## config.mk

```make
export PLATFORM = ihp-sg13g2
export DESIGN_NAME = fir_sample_feeder
export DESIGN_NICKNAME = d
export VERILOG_FILES = /design/src/rtl/fir_sample_feeder.sv
export SDC_FILE = /design/constraint.sdc
export NUM_CORES = 1
export LEC_CHECK = 0
export BUFFER_PORTS_ARGS = -buffer_cell sg13g2_buf_2
export CAP_MARGIN = 20
export CORE_ASPECT_RATIO = 1.25
export CORE_MARGIN = 30
export CORE_UTILIZATION = 45
export DETAILED_ROUTE_END_ITERATION = 16
export PLACE_DENSITY = 0.66
export SKIP_CTS_REPAIR_TIMING = 1
export SLEW_MARGIN = 40
export SYNTH_ARGS = -nofsm -noshare
export SYNTH_HDL_FRONTEND = slang
export SYNTH_SLANG_ARGS = --single-unit
```

## constraint.sdc

```tcl
create_clock -name clk -period 3.1 [get_ports clk]
set_input_delay 0.31 -clock clk [delete_from_list [all_inputs] [get_ports clk]]
set_output_delay 0.31 -clock clk [all_outputs]
set_load 0.005 [all_outputs]
```

## src/rtl/fir_sample_feeder.sv

```systemverilog
// rtl/fir_sample_feeder.sv - input sample FIFO and frame sequencer feeding a FIR controller
module fir_sample_feeder #(
    parameter int DATAWIDHT  = 16,
    parameter int FIFO_DEPTH = 4,
    parameter int LEN_W      = 8
) (
    input  logic                 clk,
    input  logic                 rst,
    input  logic [DATAWIDHT-1:0] in_data,
    input  logic                 in_valid,
    output logic                 in_ready,
    input  logic                 go,
    input  logic [LEN_W-1:0]     frame_len,
    output logic                 start,
    output logic                 stop,
    input  logic                 ld_reg,
    input  logic                 done,
    output logic [DATAWIDHT-1:0] x_out,
    output logic                 busy,
    output logic                 underrun
);

    localparam int PTR_W = $clog2(FIFO_DEPTH);
    localparam int CNT_W = $clog2(FIFO_DEPTH + 1);
    localparam logic [CNT_W-1:0] FULL_CNT = CNT_W'(FIFO_DEPTH);

    typedef enum logic [2:0] {
        S_IDLE,
        S_FILL,
        S_START,
        S_RUN,
        S_WAIT
    } state_t;

    state_t state, next_state;

    logic [DATAWIDHT-1:0] mem [FIFO_DEPTH];
    logic [PTR_W-1:0]     wptr, rptr;
    logic [CNT_W-1:0]     count;
    logic [LEN_W-1:0]     remaining;

    logic fifo_empty;
    logic push;
    logic pop;
    logic accept_go;
    logic consume;

    assign fifo_empty = (count == '0);
    assign in_ready   = (count != FULL_CNT);
    assign push       = in_valid && in_ready;
    // A consume is a controller strobe in RUN; it only moves the FIFO when there is data.
    assign consume    = (state == S_RUN) && ld_reg;
    assign pop        = consume && !fifo_empty;
    assign accept_go  = (state == S_IDLE) && go && (frame_len != '0);
    assign x_out      = fifo_empty ? '0 : mem[rptr];
    assign busy       = (state != S_IDLE);

    // Sample storage; contents need no reset because count gates visibility.
    always_ff @(posedge clk) begin
        if (push) begin
            mem[wptr] <= in_data;
        end
    end

    // FIFO pointers and occupancy; power-of-two depth lets pointers wrap naturally.
    always_ff @(posedge clk or posedge rst) begin
        if (rst) begin
            wptr  <= '0;
            rptr  <= '0;
            count <= '0;
        end else begin
            if (push) begin
                wptr <= wptr + PTR_W'(1);
            end
            if (pop) begin
                rptr <= rptr + PTR_W'(1);
            end
            case ({push, pop})
                2'b10:   count <= count + CNT_W'(1);
                2'b01:   count <= count - CNT_W'(1);
                default: count <= count;
            endcase
        end
    end

    // Sequencer state register.
    always_ff @(posedge clk or posedge rst) begin
        if (rst) begin
            state <= S_IDLE;
        end else begin
            state <= next_state;
        end
    end

    // Next-state and start/stop decode.
    always_comb begin
        next_state = state;
        start      = 1'b0;
        stop       = 1'b0;
        case (state)
            S_IDLE: begin
                if (accept_go) begin
                    next_state = S_FILL;
                end
            end
            S_FILL: begin
                if (!fifo_empty) begin
                    next_state = S_START;
                end
            end
            S_START: begin
                start      = 1'b1;
                next_state = S_RUN;
            end
            S_RUN: begin
                if (ld_reg && (remaining == LEN_W'(1))) begin
                    stop       = 1'b1;
                    next_state = S_WAIT;
                end
            end
            S_WAIT: begin
                if (done) begin
                    next_state = S_IDLE;
                end
            end
            default: next_state = S_IDLE;
        endcase
    end

    // Frame sample countdown and sticky underrun, both re-armed by an accepted go.
    always_ff @(posedge clk or posedge rst) begin
        if (rst) begin
            remaining <= '0;
            underrun  <= 1'b0;
        end else if (accept_go) begin
            remaining <= frame_len;
            underrun  <= 1'b0;
        end else if (consume) begin
            remaining <= remaining - LEN_W'(1);
            if (fifo_empty) begin
                underrun <= 1'b1;
            end
        end
    end

endmodule
```

## ihp-sg13g2_excerpts/config.mk

```make
# Excerpt of ihp-sg13g2/config.mk
# The design's config.mk overrides what is set with ?=.
export DONT_USE_CELLS += \
sg13g2_lgcp_1 \
sg13g2_sighold \
sg13g2_slgcp_1 \
sg13g2_dfrbp_2
export IO_PLACER_V ?= Metal2
export IO_PLACER_H ?= Metal3
export CORE_MARGIN ?= 17.5
export PLACE_DENSITY ?= 0.65
export MIN_ROUTING_LAYER    ?= Metal2
export MAX_ROUTING_LAYER    ?= Metal5
```

## ihp-sg13g2_excerpts/tech.lef

```lef
# Excerpt of ihp-sg13g2/lef/sg13g2_tech.lef
LAYER Metal1
  TYPE ROUTING ;
  DIRECTION HORIZONTAL ;
  PITCH 0.42 ;
  WIDTH 0.16 ;
END Metal1
LAYER Metal2
  TYPE ROUTING ;
  DIRECTION VERTICAL ;
  PITCH 0.48 ;
  WIDTH 0.20 ;
END Metal2
LAYER Metal3
  TYPE ROUTING ;
  DIRECTION HORIZONTAL ;
  PITCH 0.42 ;
  WIDTH 0.20 ;
END Metal3
LAYER Metal4
  TYPE ROUTING ;
  DIRECTION VERTICAL ;
  PITCH 0.48 ;
  WIDTH 0.20 ;
END Metal4
LAYER Metal5
  TYPE ROUTING ;
  DIRECTION HORIZONTAL ;
  PITCH 0.42 ;
  WIDTH 0.20 ;
END Metal5
# Excerpt of ihp-sg13g2/lef/sg13g2_stdcell.lef
SITE CoreSite
  CLASS CORE ;
  SIZE 0.48 BY 3.78 ;
END CoreSite
```

## ihp-sg13g2_excerpts/setRC.tcl

```tcl
# Excerpt of ihp-sg13g2/setRC.tcl
# Resistance in kohm and capacitance in pF, per um of wire. Final timing uses extracted values instead.
set_layer_rc -layer Metal2 -resistance 2.53519E-03 -capacitance 1.69121E-04
set_layer_rc -layer Metal3 -resistance 1.54329E-03 -capacitance 1.82832E-04
set_layer_rc -layer Metal4 -resistance 6.31424E-04 -capacitance 1.66454E-04
set_layer_rc -layer Metal5 -resistance 6.84051E-04 -capacitance 8.57431E-05
set_wire_rc -signal -resistance 2.07259E-03 -capacitance 1.73072E-04
set_wire_rc -clock -resistance 2.48603E-03 -capacitance 1.44812E-04
```

## ihp-sg13g2_excerpts/cells.lib

```liberty
/* An excerpt, not the whole library; the values are those that the flow read. It holds, for a
   selection of cell families, the type with the most instances after synthesis (run 1). Some cells
   of the worst setup path after layout (run 1) are included. Delay tables are given for some arcs
   of that path, cut to the rows and columns near its slews and loads. Of an arc's conditions, only
   those that set its delay on the path are kept. The other tables are samples, cut to their first
   index points. Everything else is left out. */
/* ihp-sg13g2/lib/sg13g2_stdcell_typ_1p20V_25C.lib */
library (sg13g2_stdcell_typ_1p20V_25C) {
  delay_model : table_lookup;
  capacitive_load_unit (1,pf);
  leakage_power_unit : "1pW";
  time_unit : "1ns";
  voltage_unit : "1V";
  nom_temperature : 25;
  nom_voltage : 1.2;
  operating_conditions (sg13g2_stdcell_typ_1p20V_25C) {
    process : 1;
    temperature : 25;
    voltage : 1.2;
  }
  lu_table_template (TIMING_DELAY_7x7ds1) {
    variable_1 : input_net_transition;
    variable_2 : total_output_net_capacitance;
  }
  power_lut_template (passive_POWER_7x1ds1) {
    variable_1 : input_transition_time;
  }
  cell (sg13g2_and2_1) {
    area : 9.072;
    cell_leakage_power : 137.61;
    pin (X) {
      direction : "output";
      function : "(A*B)";
      timing () {
        related_pin : "B";
        timing_sense : positive_unate;
        timing_type : combinational;
        cell_fall (TIMING_DELAY_7x7ds1) {
          index_1 ("0.0186, 0.0966");
          index_2 ("0.001, 0.0234");
          values ( \
            "0.0614448, 0.117965", \
            "0.0973659, 0.155017" \
          );
        }
      }
    }
    pin (A) {
      direction : "input";
      capacitance : 0.00254256;
    }
    pin (B) {
      direction : "input";
      capacitance : 0.00253612;
    }
  }
  cell (sg13g2_buf_1) {
    area : 7.2576;
    pin (X) {
      direction : "output";
      function : "A";
      timing () {
        related_pin : "A";
        timing_sense : positive_unate;
        timing_type : combinational;
        cell_rise (TIMING_DELAY_7x7ds1) {
          index_1 ("0.0186, 0.0966, 0.174, 0.3294, 0.6408");
          index_2 ("0.039, 0.0648, 0.108");
          values ( \
            "0.158891, 0.230819, 0.350969", \
            "0.192875, 0.26469, 0.385024", \
            "0.214343, 0.286279, 0.406452", \
            "0.246186, 0.317797, 0.437829", \
            "0.292117, 0.363637, 0.483223" \
          );
        }
      }
    }
    pin (A) {
      direction : "input";
      capacitance : 0.00226339;
    }
  }
  cell (sg13g2_buf_2) {
    area : 9.072;
    pin (X) {
      direction : "output";
      function : "A";
      timing () {
        related_pin : "A";
        timing_sense : positive_unate;
        timing_type : combinational;
        cell_fall (TIMING_DELAY_7x7ds1) {
          index_1 ("0.0186, 0.0966");
          index_2 ("0.001, 0.0468");
          values ( \
            "0.0610477, 0.122568", \
            "0.0973287, 0.160149" \
          );
        }
      }
    }
    pin (A) {
      direction : "input";
      capacitance : 0.00261926;
    }
  }
  cell (sg13g2_dfrbpq_1) {
    area : 48.9888;
    cell_leakage_power : 510.516;
    pin (Q) {
      direction : "output";
      function : "IQ";
      timing () {
        related_pin : "CLK";
        timing_sense : non_unate;
        timing_type : rising_edge;
        cell_rise (TIMING_DELAY_7x7ds1) {
          index_1 ("0.0186, 0.0966");
          index_2 ("0.001, 0.0234, 0.039");
          values ( \
            "0.156312, 0.221556, 0.264872", \
            "0.193883, 0.259702, 0.303134" \
          );
        }
      }
    }
    pin (CLK) {
      direction : "input";
      capacitance : 0.00276968;
      internal_power () {
        rise_power (passive_POWER_7x1ds1) {
          index_1 ("0.0186, 0.0966, 0.174");
          values ( \
            "0.0110468, 0.0106605, 0.0106869" \
          );
        }
      }
    }
    pin (D) {
      direction : "input";
      capacitance : 0.00141962;
    }
    pin (RESET_B) {
      direction : "input";
      capacitance : 0.00508666;
    }
    ff (IQ,IQN) {
      clear : "RESET_B'";
      clocked_on : "CLK";
      next_state : "D";
    }
  }
  cell (sg13g2_mux2_1) {
    area : 18.144;
    cell_leakage_power : 246.339;
    pin (X) {
      direction : "output";
      function : "(!S*A0)+(S*A1)";
    }
    pin (A0) {
      direction : "input";
      capacitance : 0.00278055;
    }
    pin (A1) {
      direction : "input";
      capacitance : 0.00288461;
    }
    pin (S) {
      direction : "input";
      capacitance : 0.00505031;
    }
  }
  cell (sg13g2_mux4_1) {
    area : 38.1024;
    pin (X) {
      direction : "output";
      function : "(A0*(!S0*!S1))+(A1*(S0*!S1))+(A2*(!S0*S1))+(A3*(S0*S1))";
      timing () {
        related_pin : "S0";
        timing_sense : negative_unate;
        timing_type : combinational;
        when : "(A2 * !A3 * S1)";
        cell_fall (TIMING_DELAY_7x7ds1) {
          index_1 ("0.0966, 0.174, 0.3294");
          index_2 ("0.001, 0.0234");
          values ( \
            "0.234428, 0.315231", \
            "0.259685, 0.3404", \
            "0.296848, 0.377372" \
          );
        }
      }
    }
    pin (A0) {
      direction : "input";
      capacitance : 0.0027824;
    }
    pin (A1) {
      direction : "input";
      capacitance : 0.00275974;
    }
    pin (A2) {
      direction : "input";
      capacitance : 0.00278105;
    }
    pin (A3) {
      direction : "input";
      capacitance : 0.00284281;
    }
    pin (S0) {
      direction : "input";
      capacitance : 0.00824878;
    }
    pin (S1) {
      direction : "input";
      capacitance : 0.00501805;
    }
  }
}
```

The excerpt's cells in the synthesized netlist (run 1):

Instances and area
* dfrbpq_1: number 83, area 4066.1 um2
* mux2_1: number 64, area 1161.2 um2
* and2_1: number 22, area 199.6 um2
* mux4_1: number 16, area 609.6 um2
* buf_2: number 3, area 27.2 um2
* buf_1: number 3, area 21.8 um2
* types not in the excerpt (27): number 115, area 1273.6 um2
* all cells: number 306, area 7359.1 um2

Slew, load and delay along the final worst setup path (run 1):

Loads are pin plus wire capacitance. Wire resistance can move a delay away from a plain table lookup.

* kind: register -> output
* launch clock arrival: 0.2915 ns

Arc by arc
* dfrbpq_1: pins CLK->Q, edge in and out rise->rise, wire delay to the input 0.0000 ns, input transition 0.0283 ns, load capacitance 0.0097 pF, cell delay 0.1864 ns, output arrival 0.4779 ns
* buf_1: pins A->X, edge in and out rise->rise, wire delay to the input 0.0001 ns, input transition 0.0491 ns, load capacitance 0.0820 pF, cell delay 0.2906 ns, output arrival 0.7685 ns
* buf_1: pins A->X, edge in and out rise->rise, wire delay to the input 0.0005 ns, input transition 0.3366 ns, load capacitance 0.0758 pF, cell delay 0.3485 ns, output arrival 1.1176 ns
* mux4_1: pins S0->X, edge in and out rise->fall, wire delay to the input 0.0012 ns, input transition 0.3125 ns, load capacitance 0.0054 pF, cell delay 0.3087 ns, output arrival 1.4275 ns
* and2_1: pins B->X, edge in and out fall->fall, wire delay to the input 0.0001 ns, input transition 0.0499 ns, load capacitance 0.0040 pF, cell delay 0.0834 ns, output arrival 1.5110 ns
* buf_2: pins A->X, edge in and out fall->fall, wire delay to the input 0.0000 ns, input transition 0.0253 ns, load capacitance 0.0126 pF, cell delay 0.0797 ns, output arrival 1.5907 ns

* data arrival time: 1.5910 ns
* data required time: 2.7900 ns
* slack: 1.1990 ns

==> impl_results.md, run 1 <==
- Worst Hold Class: input port to register
- Die ar.: 35390 um^2
- # diodes: 0
- Vias: 2553
- Top-count cell post-synth: dfrbpq_1
- Max-slew violations: 0
- Post-synthesis mux area share: 0.2406
- Root Driver: buf_8
- Worst-path maximum fanout: 8
- Main combinational cell family by area after synthesis: multiplexers
- Wire length per cell: 27.69 um
- Yosys top cell by area: dfrbpq_1
- Worst-margin pin slew: 0.3627 ns
- Max cap viols: 0
- Fmax: 0.5260 GHz
- Clock Pin Slew Worst Setup and Hold Paths: 0.03 ns
- First-pass GRT wire length: 19.06 mm
- Fillers: 860
- Crit start category: register
- RePlAce Congestion: 0.5057
- FF+latch area: 4066 um^2
- Clk Latency, worst-skew pair: 0.30 ns
- Worst setup EP type: output pin
- Minimum clock period: 1.901 ns
- Critical path endpoint: x_out[15]
- Residual DRC count: 0
- R2R depth: 5
- Clock Skews: 0.009940 ns
- Leak: 0.4927 uW
- Share of layout cells above drive strength 1: 0.1596
- Final core occ: 0.5611
- Synth Register Bits: 83
- Worst EP required: 2.79 ns
- Compound-gate portion of the synthesized area: 0.04658
- CP startpoint: rptr[0]
- Cell Area, Placed: 8107 um^2
- Initial antenna violation count: 0
- Die W: 174.4 um
- GRT overflow: 0
- R2r endpoint: mem[3][1]
- XOR/XNOR Fraction of Synth Area: 0.01183
- Starting Density: 0.4625
- Final worst-path cycle share: 0.6132
- Final Hold Vio Count: 0
- Simple-Gate Fraction of Synth Area: 0.09295
- Crit path DAT: 1.59 ns
- Outcome: complete, but fails checks
- TAP cells: 0
- Post-route cell area: 8927 um^2
- Cells after Synth: 306
- Share of the synthesized area in the top cell type: 0.5525
- CTS sink count: 83
- Synth cell count leaders: dfrbpq_1 (83), mux2_1 (64), and2_1 (22)
- Total CTS buffers: 17
- Post-DP HPWL: 9.514 mm
- R2R Setup Slk: 1.68 ns
- Cell variety after synth: 33
- Number of global-route vias before repair: 2711
- Hold Path Origin: frame_len[1]
- Slew HR: 0.8554
- Max-fanout violation count: 1
- Depth of the CTS H-tree: 4
- Antenna Nets Post-Route: 0
- Total GRT Usage: 0.04894
- WL final: 12.49 mm
- Syn Area/Cell: 24.05 um^2
- Area overhead of the layout relative to synthesis: 21.30%
- TritonCTS clock tree: done
- Ys Warns: 1
- Synth top area cells: dfrbpq_1 (55%), mux2_1 (16%), mux4_1 (8.3%)
- Die height: 203.0 um
- Maximum vdd ir drop: 5191 uV
- Ys flop type: dfrbpq_1
- Mapped Area: 7359 um^2
- Core ar.: 15910 um^2
- WHS: 0.1818 ns
- RSZ-0062 raised after global routing: no
- Number of cell rows: 37
- Multi-input logic area: 2885 um^2
- NumNets Final: 470
- R2R Path Start: count[1]
- IO buf count: 50
- Failing checks: fanout limit
- Pwr Density: 548.2 nW/um^2
- Largest net degree at the start of global routing: 17
- Io pins: 51
- Avg Vias per Cell: 5.661
- Seq/Total Area, Yosys: 0.5525
- Drt first pass iters: 4
- Maximum clock insertion buffer count: 2
- Final setup fails: 0
- 1st-iter DRT viols: 142
- Setup TNS: 0 ns
- CP Class: register to output pin
[cells in the final DEF (no fill, tap or decap), types with 6 or more instances in the layout]
cell and instances:
mux4_1 16, a221oi_1 6, and2_1 22, dfrbpq_1 83, inv_1 30, nand2_1 6, o21ai_1 7, mux2_1 64
buf_16 16, tiehi 64, nor4_1 6, buf_1 20, a21oi_1 9, buf_2 50
[logic make-up (layout without fill, tap and decap cells)]
family	count (synthesis)	in the layout
flops	83	83
mux	80	80
simple gates	70	70
buf+inv	35	117
compound gates	31	31
xor+xnor	6	6
other cells	1	64
[report_power, final]
part           internal, uW  switching (uW)
combinational           847             530
clock                   784             347
sequential             2180             202
total                  3810            1080
[worst max-delay path: stages, from the launching register on]
cell and delay [ns]:
dfrbpq_1 0.19, buf_1 0.29, buf_1 0.35, mux4_1 0.31, and2_1 0.08, buf_2 0.08
[registers in the layout, summed over array words and instances, names as in the netlist]
name       cells
underrun       1
mem           64
count          3
rptr           2
remaining      8
wptr           2
state          3
[layer usage]
layer | routed length (um) | global-route usage | vias to the layer above
Metal1 | - | - | 1401
Metal5 | 0 | 0 | -
Metal3 | 5438 | 0.07608 | 15
Metal2 | 6994 | 0.1249 | 1137
Metal4 | 57 | 0 | 0
[cell type report]
| type | count | area share |
|---|---|---|
| clock buffer | 17 | 0.08394 |
| timing repair buffer | 70 | 0.06707 |
| multi-input combinational | 187 | 0.3232 |
| sequential | 83 | 0.4555 |
| clock inverter | 13 | 0.007927 |
| inverter | 17 | 0.01037 |
| tie | 64 | 0.05203 |
[worst min path at each step]
stage | endpoint | slack, ns | cells after the start
final | remaining[1] | 0.18 | 3
after global placement | underrun | 0.28 | 2
after floorplan | underrun | 0.27 | 2
after detailed placement | underrun | 0.28 | 2
after global routing | remaining[1] | 0.17 | 3
after CTS | remaining[1] | 0.17 | 3
[per-stage QoR]
stage / power, uW / instances / setup WS (ns)
finish: 4893 / 451 / 1.199
global route: 5145 / 451 / 1.107
CTS: 4961 / 451 / 1.174
detailed placement: 3808 / 421 / 1.500
global placement: 3777 / 421 / 1.514
floorplan: 3428 / 369 / 1.985
No activity file was read; power rests on OpenSTA's default activity.
==> inputs of run 2 (changes only) <==
Settings changed: ABC_AREA set to 1, PLACE_DENSITY 0.66 to 0.65.
Clock period 3.1 ns to 1.9 ns, I/O delays scaled along.
==> run 2 against run 1 <==
- the run still ends with fanout limit unresolved
- core utilization up 0.16 points
- area after synthesis rose by 4.0%
- sequential share of layout area is 2.2 points lower
- critical path type unchanged
- sequential cell count unchanged
- sequential power is 59% higher
- die area grew 2.7%
- routed wire length rose by 14%
- global-route usage rose by 0.60 points
- first-iteration DRC count rose by 35%
==> impl_results.md, run 2 <==
- Clock Pin Slew Worst Setup and Hold Paths: 0.03 ns (about the same)
- Synth top area cells: dfrbpq_1 (53%), o21ai_1 (10%), nand2_1 (10%)
- CP max stage cell: dfrbpq_1
- Worst path cell trace: inv_1 -> buf_1 -> buf_1 -> a21oi_1 -> o21ai_1 -> a21oi_1 -> buf_2
- Minimum clock period: 1.610 ns
- WHS: 0.07816 ns (-0.1036 ns)
- Main combinational cell family by area after synthesis: simple AND/OR/NAND/NOR gates
- RePlAce Congestion: 0.5339 (+5.6%)
- Depth of the CTS H-tree: 4 (unchanged)
- Pwr Density: 830.3 nW/um^2 (+51%)
- Crit start category: register
- 1st-iter DRT viols: 191 (+35%)
- CP Depth: 7 (+2)
- # diodes: 0 (unchanged)
- Initial antenna violation count: 0 (unchanged)
- Io pins: 51 (unchanged)
- Maximum vdd ir drop: 17170 uV (+230%)
- Largest net degree at the start of global routing: 17 (unchanged)
- Syn Area/Cell: 14.98 um^2 (-38%)
- Worst setup EP type: output pin
- TAP cells: 0 (unchanged)
- Post-DP HPWL: 11.15 mm (+17%)
- R2r endpoint: mem[0][11]
- Residual DRC count: 0 (unchanged)
- Crit path DAT: 1.42 ns (-0.17 ns)
- Top cell family by delay on the critical path: buffers and inverters
- Wire length per cell: 21.35 um (-23%)
- R2R depth: 8 (+3)
- Worst EP required: 1.71 ns (-1.08 ns)
- Total CTS buffers: 17 (unchanged)
- Starting Density: 0.4589 (-0.003643)
- Antenna Nets Post-Route: 0 (unchanged)
- Root Driver: buf_8
- Share of the synthesized area in the top cell type: 0.5310 (-0.02148)
- Most common cell after layout, fill and taps aside: nand2_1
- Commonest cells after routing, fill and taps aside: nand2_1 (105), o21ai_1 (87), dfrbpq_1 (83)
- CP startpoint: rptr[0]
- Cell variety after synth: 25 (-24%)
- Largest register by flop count: mem
- Number of cell rows: 38 (+2.7%)
- Max-fanout violation count: 1 (unchanged)
- Worst Hold Class: input port to register
- WL final: 14.22 mm (+14%)
- Synth cell count leaders: nand2_1 (105), o21ai_1 (87), dfrbpq_1 (83)
- Post-synthesis mux area share: 0 (-0.2406)
- Area overhead of the layout relative to synthesis: 22.61%
- Slew HR: 0.8564 (+0.001065)
- Crit-path max cell delay: 0.23 ns (-0.12 ns)
- Share of layout cells above drive strength 1: 0.1201 (-0.03953)
- Ys Warns: 1 (unchanged)
- Maximum clock insertion buffer count: 2 (unchanged)
- Drt first pass iters: 4 (unchanged)
- Worst-margin pin slew: 0.3600 ns (-0.002669 ns)
- RSZ-0062 raised after global routing: no
- Critical path endpoint: x_out[0]
- Setup TNS: 0 ns (unchanged)
- Fmax: 0.6211 GHz
- Largest regs: mem x64, remaining x8
- Die W: 176.7 um (+1.3%)
- Final worst-path cycle share: 0.8474
- NumNets Final: 685 (+46%)
- Final setup fails: 0 (unchanged)
- Final core occ: 0.5626 (+0.001569)
- Die ar.: 36370 um^2 (+2.7%)
- Number of global-route vias before repair: 3509 (+29%)
- Max cap viols: 0 (unchanged)
- Max-slew violations: 0 (unchanged)
- GRT overflow: 0 (unchanged)
- TritonCTS clock tree: done
- Final cell count without fillers: 666 (+48%)
- Final Hold Vio Count: 0 (unchanged)
- R2R Path Start: count[0]
- DP Worst Slack: 0.5957 ns (-0.9042 ns)
- Clock Skews: 0.004090 ns (-0.005850 ns)
- Worst-path maximum fanout: 8 (unchanged)
- Max reg flops: 64 (unchanged)
- Avg Vias per Cell: 5.360 (-5.3%)
- Leak: 0.5063 uW (+2.8%)
- Cells after Synth: 511 (+67%)
- Failing checks: fanout limit
- Compound-gate portion of the synthesized area: 0.1519 (+0.1053)
- Yosys top cell by area: dfrbpq_1
- Mapped Area: 7657 um^2 (+4.0%)
- First-pass GRT wire length: 22.32 mm (+17%)
- Hold-critical path depth: 3 (unchanged)
- Clk Latency, worst-skew pair: 0.30 ns (about the same)
- IO buf count: 50 (unchanged)
- Seq/Total Area, Yosys: 0.5310 (-0.02148)
- Total GRT Usage: 0.05496 (+0.006019)
- CTS sink count: 83 (unchanged)
- Core ar.: 16690 um^2 (+4.9%)
- Critical path buffers and inverters: 4 (+1)
- Top-count cell post-synth: nand2_1
- Outcome: complete, but fails checks
- Vias: 3570 (+40%)
- Die height: 205.8 um (+1.4%)
- R2R Setup Slk: 0.59 ns (-1.09 ns)
- Worst setup margin: 0.2900 ns (-0.9090 ns)
- XOR/XNOR Fraction of Synth Area: 0.01517 (+0.003331)
- CP Class: register to output pin
- Synth Register Bits: 83 (unchanged)
- Ys flop type: dfrbpq_1
- Simple-Gate Fraction of Synth Area: 0.2249 (+0.1319)
- Cells after DPL: 636 (+51%)
-- run 2: logic make-up after synthesis --
logic type      Yosys count
simple gates            211
compound gates          127
flops                    83
buf+inv                  81
xor+xnor                  8
other cells               1
-- run 2: worst min path at each step --
stage / to / startpoint / slack, ns
after detailed placement: underrun / underrun / 0.28
after global routing: remaining[0] / frame_len[0] / 0.05
final: remaining[1] / frame_len[1] / 0.08
after CTS: remaining[1] / frame_len[1] / 0.06
after floorplan: wptr[0] / wptr[0] / 0.26
after global placement: underrun / underrun / 0.27
-- run 2: worst reg2reg max path: cells and delay by family, from the launching register on --
kind	cells	stage delay, ns
and+or+nand+nor	4	0.42
DFF	1	0.22
AOI/OAI and AO/OA	1	0.11
buffers and inverters	3	0.44
-- run 2: stage by stage --
stage	power (uW)	area, um^2
after floorplan	5235	8114
after global placement	5919	8568
after detailed placement	5989	8568
after CTS	7875	9388
after global routing	8282	9388
final	7795	9388
-- run 2: report_power, final --
group | internal, uW | total, uW | switching [uW]
logic | 924 | 2150 | 1230
registers | 3480 | 3790 | 308
clock network | 1280 | 1850 | 570
-- run 2: metal layers --
layer / up-vias / track usage / wire (um)
Metal1: 1953 / - / -
Metal2: 1547 / 0.1405 / 7836
Metal3: 70 / 0.08507 / 6037
Metal4: 0 / 0 / 343
Metal5: - / 0 / 0
-- run 2: area by class of cell --
type	count	area, um^2
Fill cell	954	7298
Sequential cell	83	4066
Multi-Input combinational cell	346	3001
Clock buffer	17	749.3
Timing Repair Buffer	90	745.7
Tie cell	64	464.5
Inverter	53	290.3
Clock inverter	13	70.76
